<file path="config.mk">
export PLATFORM = asap7
export DESIGN_NAME = button_conditioner
export DESIGN_NICKNAME = d
export VERILOG_FILES = /design/src/rtl/button_conditioner.sv
export SDC_FILE = /design/constraint.sdc
export NUM_CORES = 1
export LEC_CHECK = 0
export ABC_CLOCK_PERIOD_IN_PS = 240
export BUFFER_PORTS_ARGS = -buffer_cell BUFx4_ASAP7_75t_R
export CORE_MARGIN = 1
export CORE_UTILIZATION = 45
export CORNER = TC
export CTS_CLUSTER_SIZE = 24
export DETAILED_ROUTE_END_ITERATION = 16
export PLACE_DENSITY = 0.66
export SLEW_MARGIN = 20
export SYNTH_ARGS = -nofsm -noshare
export SYNTH_HDL_FRONTEND = slang
export SYNTH_SLANG_ARGS = --single-unit
export TNS_END_PERCENT = 5
</file>
<file path="constraint.sdc">
# times in ps, capacitances in fF
create_clock -name clk -period 240 [get_ports clk]
set_input_delay 48 -clock clk [delete_from_list [all_inputs] [get_ports clk]]
set_output_delay 48 -clock clk [all_outputs]
set_load 10 [all_outputs]
</file>
<file path="src/rtl/button_conditioner.sv">
// -----------------------------------------------------------------------------
// button_conditioner
//
// Input front-end for the pet control unit. Each raw board input is brought
// into the clock domain with a two-flop synchronizer and filtered by its own
// debouncer. Sleep/awake/feed/play become one-cycle press pulses; the tilt
// switch is passed on as a debounced level. The test button drives a
// long-press state machine that counts short presses while in test mode and
// reports the count on exit.
//
// Ports:
//   clk                         system clock, rising edge
//   rst                         synchronous reset, active low
//   rawSleep/rawAwake/rawFeed/rawPlay  asynchronous buttons, active high
//   rawGiro                     asynchronous tilt switch, active high
//   rawTest                     asynchronous test button, active high
//   botonSleep/Awake/Feed/Play  one-cycle press pulses (muted in test mode)
//   giro                        debounced tilt level
//   botonTest                   one-cycle pulse when test mode is left
//   pulseTest[3:0]              short-press count, held until next botonTest
//   testMode                    high while test presses are being counted
// -----------------------------------------------------------------------------
module button_conditioner #(
  parameter int DEBOUNCE   = 4,
  parameter int LONG_PRESS = 20
) (
  input  logic       clk,
  input  logic       rst,
  input  logic       rawSleep,
  input  logic       rawAwake,
  input  logic       rawFeed,
  input  logic       rawPlay,
  input  logic       rawGiro,
  input  logic       rawTest,
  output logic       botonSleep,
  output logic       botonAwake,
  output logic       botonFeed,
  output logic       botonPlay,
  output logic       giro,
  output logic       botonTest,
  output logic [3:0] pulseTest,
  output logic       testMode
);

  localparam int NCH   = 6;
  localparam int CNT_W = $clog2(DEBOUNCE);
  localparam int HC_W  = $clog2(LONG_PRESS);

  localparam logic [CNT_W-1:0] DB_LAST = CNT_W'(DEBOUNCE - 1);
  localparam logic [HC_W-1:0]  LP_LAST = HC_W'(LONG_PRESS - 1);

  localparam int CH_SLEEP = 0;
  localparam int CH_AWAKE = 1;
  localparam int CH_FEED  = 2;
  localparam int CH_PLAY  = 3;
  localparam int CH_GIRO  = 4;
  localparam int CH_TEST  = 5;

  typedef enum logic [2:0] {
    IDLE,
    N_PRESS,
    WAIT_IN,
    TEST,
    T_PRESS,
    WAIT_OUT
  } state_t;

  function automatic logic [3:0] sat_inc(input logic [3:0] v);
    return (v == 4'hF) ? v : v + 4'd1;
  endfunction

  logic [NCH-1:0]   raw_vec;
  logic [NCH-1:0]   sync_p0;
  logic [NCH-1:0]   sync_p1;
  logic [NCH-1:0]   deb_p2;
  logic [NCH-1:0]   deb_p3;
  logic [CNT_W-1:0] cnt_p2 [NCH];

  state_t           state;
  logic [HC_W-1:0]  hc;
  logic [3:0]       pc;
  logic             dt;

  assign raw_vec = {rawTest, rawGiro, rawPlay, rawFeed, rawAwake, rawSleep};
  assign dt      = deb_p2[CH_TEST];
  assign giro    = deb_p2[CH_GIRO];

  // Stage p0/p1: two-flop synchronizer. Stage p2: debounced value.
  always_ff @(posedge clk) begin
    if (!rst) begin
      sync_p0 <= '0;
      sync_p1 <= '0;
      deb_p2  <= '0;
      for (int i = 0; i < NCH; i++) begin
        cnt_p2[i] <= '0;
      end
    end else begin
      sync_p0 <= raw_vec;
      sync_p1 <= sync_p0;
      for (int i = 0; i < NCH; i++) begin
        // The counter measures how long the input has disagreed with the
        // debounced value; any agreement restarts the measurement.
        if (sync_p1[i] == deb_p2[i]) begin
          cnt_p2[i] <= '0;
        end else if (cnt_p2[i] == DB_LAST) begin
          deb_p2[i] <= sync_p1[i];
          cnt_p2[i] <= '0;
        end else begin
          cnt_p2[i] <= cnt_p2[i] + CNT_W'(1);
        end
      end
    end
  end

  // Stage p3: rising-edge detection into registered press pulses.
  always_ff @(posedge clk) begin
    if (!rst) begin
      deb_p3     <= '0;
      botonSleep <= 1'b0;
      botonAwake <= 1'b0;
      botonFeed  <= 1'b0;
      botonPlay  <= 1'b0;
    end else begin
      deb_p3     <= deb_p2;
      botonSleep <= deb_p2[CH_SLEEP] & ~deb_p3[CH_SLEEP] & ~testMode;
      botonAwake <= deb_p2[CH_AWAKE] & ~deb_p3[CH_AWAKE] & ~testMode;
      botonFeed  <= deb_p2[CH_FEED]  & ~deb_p3[CH_FEED]  & ~testMode;
      botonPlay  <= deb_p2[CH_PLAY]  & ~deb_p3[CH_PLAY]  & ~testMode;
    end
  end

  // Stage p3: long-press state machine on the debounced test button.
  always_ff @(posedge clk) begin
    if (!rst) begin
      state     <= IDLE;
      hc        <= '0;
      pc        <= 4'd0;
      pulseTest <= 4'd0;
      botonTest <= 1'b0;
      testMode  <= 1'b0;
    end else begin
      botonTest <= 1'b0;
      case (state)
        IDLE: begin
          if (dt) begin
            state <= N_PRESS;
            hc    <= '0;
          end
        end
        N_PRESS: begin
          // Released early: an ordinary short press, ignored outside test mode.
          if (!dt) begin
            state <= IDLE;
          end else if (hc == LP_LAST) begin
            state    <= WAIT_IN;
            pc       <= 4'd0;
            testMode <= 1'b1;
          end else begin
            hc <= hc + HC_W'(1);
          end
        end
        WAIT_IN: begin
          // The entering long press must be released before counting starts.
          if (!dt) begin
            state <= TEST;
          end
        end
        TEST: begin
          if (dt) begin
            state <= T_PRESS;
            hc    <= '0;
          end
        end
        T_PRESS: begin
          if (!dt) begin
            state <= TEST;
            pc    <= sat_inc(pc);
          end else if (hc == LP_LAST) begin
            // The exiting long press itself is not counted.
            state     <= WAIT_OUT;
            pulseTest <= pc;
            botonTest <= 1'b1;
            testMode  <= 1'b0;
          end else begin
            hc <= hc + HC_W'(1);
          end
        end
        WAIT_OUT: begin
          if (!dt) begin
            state <= IDLE;
          end
        end
        default: begin
          state <= IDLE;
        end
      endcase
    end
  end

endmodule

</file>
# After elaboration in Yosys (flattened, before gate mapping)
# Memories as Yosys holds them, arrays and structs flattened.
# Index checks and enable logic that the tools add are counted.
dict set report word_totals {
  reg_bits 44
  ramBits 12
  input_bits 8
  out_inout_bits 11
  word_cells 225
  memories 1
}
dict set report classes {
  addsub 8
  n_eq_ne 34
  mux 109
  n_bitwise 37
  reduce_logical 17
}
# name words word_bits rd rd_clocked_by_memory_dff wr line_no
set mem_list {}
lappend mem_list {cnt_p2 6 2 6 0 6 77} ;# logic [CNT_W-1:0] cnt_p2 [NCH];
# operator count
set op_table {}
lappend op_table {{1-bit 2-to-1 mux} 72}
lappend op_table {{2-bit 2-to-1 mux} 18}
lappend op_table {{3-bit 2-to-1 mux} 8}
lappend op_table {{2-bit inequality test (second input constant)} 11}
lappend op_table {{1-bit bitwise OR} 18}
lappend op_table {{3-bit one-hot mux with 6 select lines} 1}
lappend op_table {{4-bit 2-to-1 mux} 4}
lappend op_table {{5-bit 2-to-1 mux} 3}
lappend op_table {{2-bit by 1-bit adder with 2-bit output (second input constant)} 6}
lappend op_table {{2-bit equality test (second input constant)} 6}
lappend op_table {{2-bit AND reduction} 6}
lappend op_table {{1-bit inverter} 11}
lappend op_table {{5-bit one-hot mux with 2 select lines} 1}
lappend op_table {{5-bit AND reduction} 2}
lappend op_table {{1-bit bitwise AND} 8}
lappend op_table {{4-bit one-hot mux with 2 select lines} 1}
lappend op_table {{1-bit equality test} 6}
lappend op_table {{3-bit by 2-bit equality test with 1-bit output (second input constant)} 2}
lappend op_table {{3-bit equality test (second input constant)} 2}
lappend op_table {{3-bit inequality test (second input constant)} 2}
lappend op_table {{3-bit AND reduction} 2}
lappend op_table {{6-bit AND reduction} 1}
lappend op_table {{5-bit by 1-bit adder with 5-bit output (second input constant)} 1}
lappend op_table {{5-bit equality test (second input constant)} 1}
lappend op_table {{other kinds (9)} 12}

# Logic depth before layout (Yosys ltp)
# Gate-level depths: netlist of the first run.
dict set report depth {
  ltp_word 7
  depth_mapped 7
  depth_no_buf 5
}

# Worst setup path before layout of the first run
# OpenSTA, ideal clock, no wires.
dict set report synth_path {
  kind {reg2reg}
  start {reg state[0]}
  end {reg pulseTest[0]}
  setup_time_ps 20.1
  t_arrival_ps 234.8
  required_ps 219.9
  path_slack_ps -14.9
  path_stages_with_launch 7
  n_path_buf 1
  path_cell_list {DFFHQNx1 > INVx4 > OR3x1 > OR5x1 > BUFx6f > NAND2x1 > OA211x2}
}
dict set report synth_via {
  elab_chain_cells 2
}
# item line_no
set synth_lines {}
lappend synth_lines {{from (decl)} 79} ;# state_t state;
lappend synth_lines {{from (signal assigned)} 135} ;# state <= IDLE;
lappend synth_lines {{from (signal assigned)} 146} ;# state <= N_PRESS;
lappend synth_lines {{from (signal assigned)} 153} ;# state <= IDLE;
lappend synth_lines {{3-bit equality test} 143} ;# case (state)
lappend synth_lines {{3-bit AND reduction (no source line)} -}
lappend synth_lines {{to (signal assigned)} 181} ;# pulseTest <= pc;
lappend synth_lines {{to (decl)} 41} ;# output logic [3:0] pulseTest,
# Every way passes these cells.
# A chain may end at the register's enable or synchronous reset.

# Worst setup path in the final report of the first run
dict set report layout_path {
  start {reg hc[1]}
  end {reg pc[3]}
}
dict set report layout_via {
  elab_chain_cells 3
}
# item line_no
set layout_lines {}
lappend layout_lines {{from (decl)} 80} ;# logic [HC_W-1:0] hc;
lappend layout_lines {{from (signal assigned)} 159} ;# hc <= hc + HC_W'(1);
lappend layout_lines {{from (signal assigned)} 185} ;# hc <= hc + HC_W'(1);
lappend layout_lines {{5-bit equality test} 154} ;# end else if (hc == LP_LAST) begin
lappend layout_lines {{2-bit inequality test (no source line)} -}
lappend layout_lines {{5-bit AND reduction (no source line)} -}
lappend layout_lines {{to (signal assigned)} 177} ;# pc <= sat_inc(pc);
lappend layout_lines {{to (decl)} 81} ;# logic [3:0] pc;
# Every way passes these cells.

==> results of run 1 <==
[area by class of cell]
cell class / instances / share of cell area
Inverter: 39 / 0.0435
Clock buffer: 7 / 0.0248
Tap cell: 62 / 0.0446
Multi-Input combinational cell: 140 / 0.361
Timing Repair Buffer: 49 / 0.115
Sequential cell: 56 / 0.403
Clock inverter: 1 / 0.00792
[path summary, 6_finish.rpt]
kind / startpoint / to / slack (ps)
max: hc[1] / pc[3] / -7
min: rawGiro / sync_p0[4] / 4
max reg2reg: hc[1] / pc[3] / -7
min reg2reg: deb_p3[1] / botonAwake / 43
[flip-flops by register name, summed over array words and instances, names as in the netlist]
| signal | flops |
|---|---|
| cnt_p2 | 12 |
| sync_p1 | 6 |
| sync_p0 | 6 |
| botonPlay | 1 |
| pulseTest | 4 |
| botonAwake | 1 |
| deb_p3 | 4 |
| hc | 5 |
| state | 3 |
| botonSleep | 1 |
| botonTest | 1 |
| botonFeed | 1 |
| testMode | 1 |
| deb_p2 | 6 |
| pc | 4 |
[layer usage]
metal	share of wire	wire length [microns]	track usage	vias to the layer above
M1	-	-	-	908
M2	0.42	201	0.118	1121
M3	0.50	236	0.109	63
M4	0.059	28	0.0195	13
M5	0.021	10	0.0165	0
M6	0	0	0	0
M7	0	0	0	-
[cells in the mapped netlist]
cell      number  area, sq um
AOI22x1        1        0.146
AO21x1         5        0.437
AND4x1         7        0.714
AND3x1        30         2.62
DFFHQNx1      56         16.3
OR4x2          1        0.117
INVx1         38         1.66
BUFx5          1        0.117
BUFx6f         3        0.437
OR5x1          2        0.233
AO32x1         4        0.467
OR3x1          7        0.612
AND4x2         3        0.350
OAI21x1        7        0.816
BUFx3          1       0.0875
INVx4          1       0.0875
AOI21x1        4        0.467
BUFx2          8        0.583
OA21x2        10         1.02
XOR2x2        12         1.92
AO32x2         1        0.131
AND2x2        18         1.57
XNOR2x2        1        0.160
OR2x2          2        0.175
NAND2x1       10        0.875
AND2x4         1        0.146
OR4x1          2        0.204
NOR2x2         1        0.146
AND5x1         1        0.117
OA211x2        7        0.816
NOR2x1         2        0.175
AO22x2         1        0.146
[through the flow]
stage                     setup WS [ps]  TNS [ps]  total power, mW
after floorplan                   -11.7     -91.0            0.304
after global placement            -7.52     -36.3            0.308
after detailed placement          -10.6     -51.0            0.308
after CTS                         -11.0     -42.9            0.474
after global routing              -13.4     -79.5            0.484
final                             -6.98     -27.2            0.472
[layout by cell type (no fill, tap or decap), types with 9 or more instances in the layout]
master	instances
AND2x2	18
BUFx2	9
OA21x2	10
NAND2x1	10
INVx1	37
AND3x1	29
BUFx3	25
XOR2x2	12
DFFHQNx1	55
BUFx4	17
[power groups by stage]
stage	clock network, mW	registers, mW	logic, mW
3_5_place_dp	0	0.292	0.0163
6_report	0.176	0.279	0.0172
2_1_floorplan	0	0.291	0.0126
5_1_grt	0.186	0.279	0.0182
4_1_cts	0.178	0.279	0.0163
3_3_place_gp	0	0.292	0.0162
[critical path, delay by kind of cell (launching register included)]
kind | cells | cell delay (ps)
AO/OA/AOI/OAI | 2 | 65
buffers and inverters | 1 | 25
flip-flops | 1 | 61
AND/OR/NAND/NOR | 3 | 85
[logic make-up (layout without fill, tap and decap cells)]
group           count (synthesis)  after routing  share of synthesized area
xor+xnor                       13             13                     0.0615
compound gates                 40             40                      0.131
buf+inv                        52             96                     0.0877
simple gates                   87             87                      0.238
flops                          56             56                      0.482
[timing repair]
item	in CTS	in global routing
endpoints found under the setup margin	13	14
setup buffers	2	1
resized for setup	4	1
hold buffers	0	4
endpoints found under the hold margin	0	4
pin swaps	6	4
==> results.py, run 1 <==
metrics = {
    "status": {
        "outcome": "finished with violations",
        "failed_checks": "negative setup slack",
    },
    "layout": {
        "layout.cells.non_filler": 354,
        "fill_cells": 366,
        "drive_above_1_share": 0.411,
        "fin_nets": 299,
        "post-route-cell-area_sq_um": 40.5,
        "seq_area_sq_um": 16.3,
        "diodes": 0,
        "multi_input_area_sq_um": 14.6,
        "final_util": 0.560,
        "area_delta_synth_final_pct": 19.5,
    },
    "sta": {
        "finalSetupViolations": 6,
        "slew_viol_final": 0,
        "finalHoldViolCount": 0,
        "slew_headroom": 0.797,
        "whs_ps": 3.53,
        "fin_crit_ps": 247,
        "max_freq_mhz": 4050,
        "worst_slack_ps": -6.98,
        "post-route-period-util": 1.03,
        "fin_skew_ps": 8.47,
        "rsz0062_at_grt": "yes",
        "tightest_slew_ps": 64.8,
    },
    "route": {
        "wl_per_cell_microns": 1.34,
        "wl_microns": 476,
        "vias": 2105,
        "vias_per_cell": 5.95,
        "ant_nets": 0,
        "drt_iter0_drc": 55,
        "firstDrtPassIters": 3,
        "drc_errors": 0,
    },
    "floorplanning": {
        "rows": 31,
        "core_area_sq_um": 72.3,
        "die_area_sq_um": 114,
        "ios": 19,
        "die_h_microns": 10.7,
        "floorplan.initialDensity": 0.469,
        "die_w_microns": 10.7,
    },
    "power": {
        "sequentialPowerShare": 0.590,
        "irDropWorstVdd_mv": 3.07,
        "swShare": 0.217,
        "p_int_mw": 0.370,
        "p_clk_frac": 0.373,
        "p_leak_nw": 42.1,
        "p_comb_frac": 0.036,
        "p_sw_mw": 0.102,
        "p_per_area_mw_per_mm2": 11700,
    },
    "placed_design": {
        "dp.cells": 339,
        "place_area_sq_um": 38.5,
        "portBuffers": 18,
        "gp_congestion": 0.493,
        "hpwl_microns": 342,
    },
    "synthesis": {
        "syn-cell-area_sq_um": 33.9,
        "ys_seq_elements": 56,
        "netlist_instances": 248,
        "ys_seq_area_frac": 0.482,
        "synth.distinct_cells": 32,
        "synth_nets": 256,
        "ys_warn_count": 1,
        "postSynthAreaPerCell_sq_um": 0.137,
    },
    "clock_network": {
        "htree_levels": 2,
        "cts_root_buf": "BUFx2",
        "cts_buffers": 5,
        "clkTransAtPathRegs_ps": 52,
        "cts.path.max_buffers": 2,
        "clk_latency_ps": 62,
        "tritoncts": "done",
        "clock_sinks": 56,
    },
    "min_path": {
        "whs_path_depth": 2,
        "worstHoldPathType": "input port to flop",
    },
    "grt": {
        "gr-total-overflow": 0,
        "grt_max_degree": 33,
        "grtUsageTotal": 0.0539,
        "grt_pass1_vias": 1994,
        "grt_pass1_wl_microns": 812,
    },
    "critical_path": {
        "crit_fanout": 5,
        "startpoint_type": "flop",
        "end_kind": "flop",
        "worst_path_max_delay_cell": "DFFHQNx1",
        "worst-endpoint-arrival_ps": 298,
        "reg2regPathDepth": 6,
        "cpPeakStageDelay_ps": 61,
        "critPathRequiredTime_ps": 291,
        "worstSetupPathType": "flop to flop",
        "path_cells": "BUFx3 -> NOR2x2 -> AND4x2 -> AO32x1 -> AND4x1 -> OA211x2",
    },
    "job": {
        "cap_violations": 0,
    },
}
Note: power is estimated with default switching activity, not from simulation.
==> run 2: changes to the inputs <==
- BUFFER_PORTS_ARGS: -buffer_cell BUFx4_ASAP7_75t_R -> -buffer_cell BUFx2_ASAP7_75t_R
==> run 2 against run 1 <==
  * The run still ends with negative setup slack unresolved
  * Flip-flop and latch count stayed put
  * Via count is 2.5% higher
  * Non-clock buffer count is 4 higher
  * Clock power is 6% lower
  * Clock-buffer cell count is 1 lower
  * First-iteration DRC count is 18% lower
  * Critical path depth is 1 lower
  * Clock skew is 1.1 ps lower
  * Final cell count is 1.1% higher
  * Die area stayed put
  * Utilization is 0.16 points lower
  * Critical endpoint unchanged
==> results.py, run 2 (synthesized netlist as in run 1, its figures left out) <==
metrics = {
    "route": {
        "wl_m2_microns": 196,
        "wl_m4_microns": 35,
        "ant_nets": 0,
        "vias_per_cell": 6.03,
        "drt_iter0_drc": 45,
        "wl_per_cell_microns": 1.33,
        "firstDrtPassIters": 3,
        "vias": 2157,
        "m3WireLength_microns": 233,
        "drc_errors": 0,
        "wl_microns": 476,
    },
    "grt": {
        "grt_pass1_vias": 2044,
        "grt_max_degree": 20,
        "gr-total-overflow": 0,
        "use_m2": 0.124,
        "m4_usage": 0.0209,
        "grtUsageTotal": 0.0558,
        "m3_usage": 0.112,
        "grt_pass1_wl_microns": 834,
        "grt.busiest_layer": "M2",
    },
    "power": {
        "p_clk_frac": 0.359,
        "irDropWorstVdd_mv": 2.74,
        "p_int_mw": 0.356,
        "p_leak_nw": 41.3,
        "p_per_area_mw_per_mm2": 11400,
        "p_sw_mw": 0.106,
        "sequentialPowerShare": 0.604,
        "p_comb_frac": 0.037,
        "swShare": 0.230,
    },
    "status": {
        "outcome": "finished with violations",
        "failed_checks": "negative setup slack",
    },
    "sta": {
        "slew_viol_final": 0,
        "rsz0062_at_grt": "yes",
        "fin_crit_ps": 248,
        "post-route-period-util": 1.03,
        "max_freq_mhz": 4030,
        "fin_skew_ps": 7.39,
        "finalHoldViolCount": 0,
        "worst_slack_ps": -8.00,
        "whs_ps": 10.1,
        "finalSetupViolations": 11,
        "tightest_slew_ps": 65.9,
        "slew_headroom": 0.794,
    },
    "min_path": {
        "worstHoldPathType": "input port to flop",
    },
    "layout": {
        "largest_reg_flops": 12,
        "drive_above_1_share": 0.419,
        "regMostFlops": "cnt_p2",
        "diodes": 0,
        "post-route-cell-area_sq_um": 40.4,
        "fin_nets": 303,
        "layout_common_cells": "DFFHQNx1, INVx1, BUFx2, AND3x1, BUFx3",
        "layout_commonest_cell": "DFFHQNx1",
        "area_delta_synth_final_pct": 19.2,
    },
    "critical_path": {
        "startpoint_type": "flop",
        "crit_fanout": 5,
        "worst-endpoint-arrival_ps": 298,
        "startpoint": "state[0]",
        "cpPeakStageDelay_ps": 81,
        "end_kind": "flop",
        "path_cells": "BUFx3 -> AND3x1 -> AO32x1 -> AND4x1 -> OA211x2",
        "reg2regPathDepth": 5,
        "worstSetupPathType": "flop to flop",
        "rrSetupSlack_ps": -8,
        "reg2reg_from": "state[0]",
        "endpoint": "pc[3]",
        "rr_endpoint": "pc[3]",
        "worst_path_max_delay_cell": "DFFHQNx2",
        "critPathRequiredTime_ps": 290,
    },
    "floorplanning": {
        "floorplan.initialDensity": 0.469,
        "core_area_sq_um": 72.3,
        "die_w_microns": 10.7,
        "rows": 31,
        "ios": 19,
        "die_h_microns": 10.7,
        "die_area_sq_um": 114,
    },
    "placed_design": {
        "portBuffers": 18,
        "hpwl_microns": 346,
        "place_area_sq_um": 38.3,
        "gp_congestion": 0.532,
    },
    "clock_network": {
        "clock_sinks": 56,
        "cts_buffers": 5,
        "clk_latency_ps": 62,
        "cts_root_buf": "BUFx2",
        "htree_levels": 2,
        "tritoncts": "done",
        "clkTransAtPathRegs_ps": 56,
        "cts.path.max_buffers": 2,
    },
    "job": {
        "cap_violations": 0,
    },
}
[run 2: cell types whose count changed in the layout (fill, tap and decap cells not counted), sizes merged]
cell	delta
BUF	+3
INV	+1
[run 2: metal layers]
layer	vias up	share of wire
M1	916	-
M2	1147	0.41
M3	80	0.49
M4	14	0.074
M5	0	0.023
M6	0	0
M7	-	0
[run 2: power by group through the flow]
stage | Combinational, mW | Clock (mW) | Sequential (mW)
finish | 0.0171 | 0.166 | 0.279
global route | 0.0180 | 0.176 | 0.279
detailed placement | 0.0155 | 0 | 0.292
CTS | 0.0172 | 0.169 | 0.279
global placement | 0.0154 | 0 | 0.292
floorplan | 0.0126 | 0 | 0.291
[run 2: final cells by class]
cell class / count / area [sq um]
Multi-Input combinational cell: 140 / 14.7
Inverter: 39 / 1.75
Tap cell: 62 / 1.81
Clock buffer: 6 / 0.802
Sequential cell: 56 / 16.3
Fill cell: 365 / 31.9
Timing Repair Buffer: 53 / 4.52
Clock inverter: 2 / 0.437
[run 2: worst min path at each step]
stage	cells after the start	end	from	slack, ps
finish	3	sync_p0[5]	rawTest	10
global route	3	sync_p0[1]	rawAwake	4
CTS	3	sync_p0[5]	rawTest	8
detailed placement	1	botonFeed	deb_p3[2]	49
global placement	1	botonFeed	deb_p3[2]	49
floorplan	1	botonAwake	deb_p3[1]	49
[run 2: what timing repair did]
| action | 4_1_cts | 5_1_grt |
|---|---|---|
| gates cloned | 1 | 0 |
| setup endpoints to repair | 16 | 16 |
| hold endpoints to repair | 6 | 0 |
| setup buffers | 2 | 0 |
| hold buffers | 6 | 0 |
| resized for setup | 5 | 2 |
| pin swaps | 9 | 1 |
[run 2: critical path, delay by kind of cell (launching register included)]
kind / cells / cell delay (ps)
DFF: 1 / 81
AOI/OAI and AO/OA: 2 / 68
and+or+nand+nor: 2 / 61
buffers and inverters: 1 / 27
[run 2: per-stage QoR]
step / setup TNS [ps] / total power, mW / worst slack [ps] / std cells / utilization
2_1_floorplan: -91.0 / 0.304 / -11.7 / 248 / -
3_3_place_gp: -54.5 / 0.307 / -7.33 / 341 / 0.529
3_5_place_dp: -68.9 / 0.307 / -10.6 / 341 / 0.529
4_1_cts: -66.0 / 0.465 / -9.25 / 358 / 0.557
5_1_grt: -164 / 0.474 / -17.1 / 358 / 0.559
6_report: -55.5 / 0.462 / -8.00 / 358 / 0.559
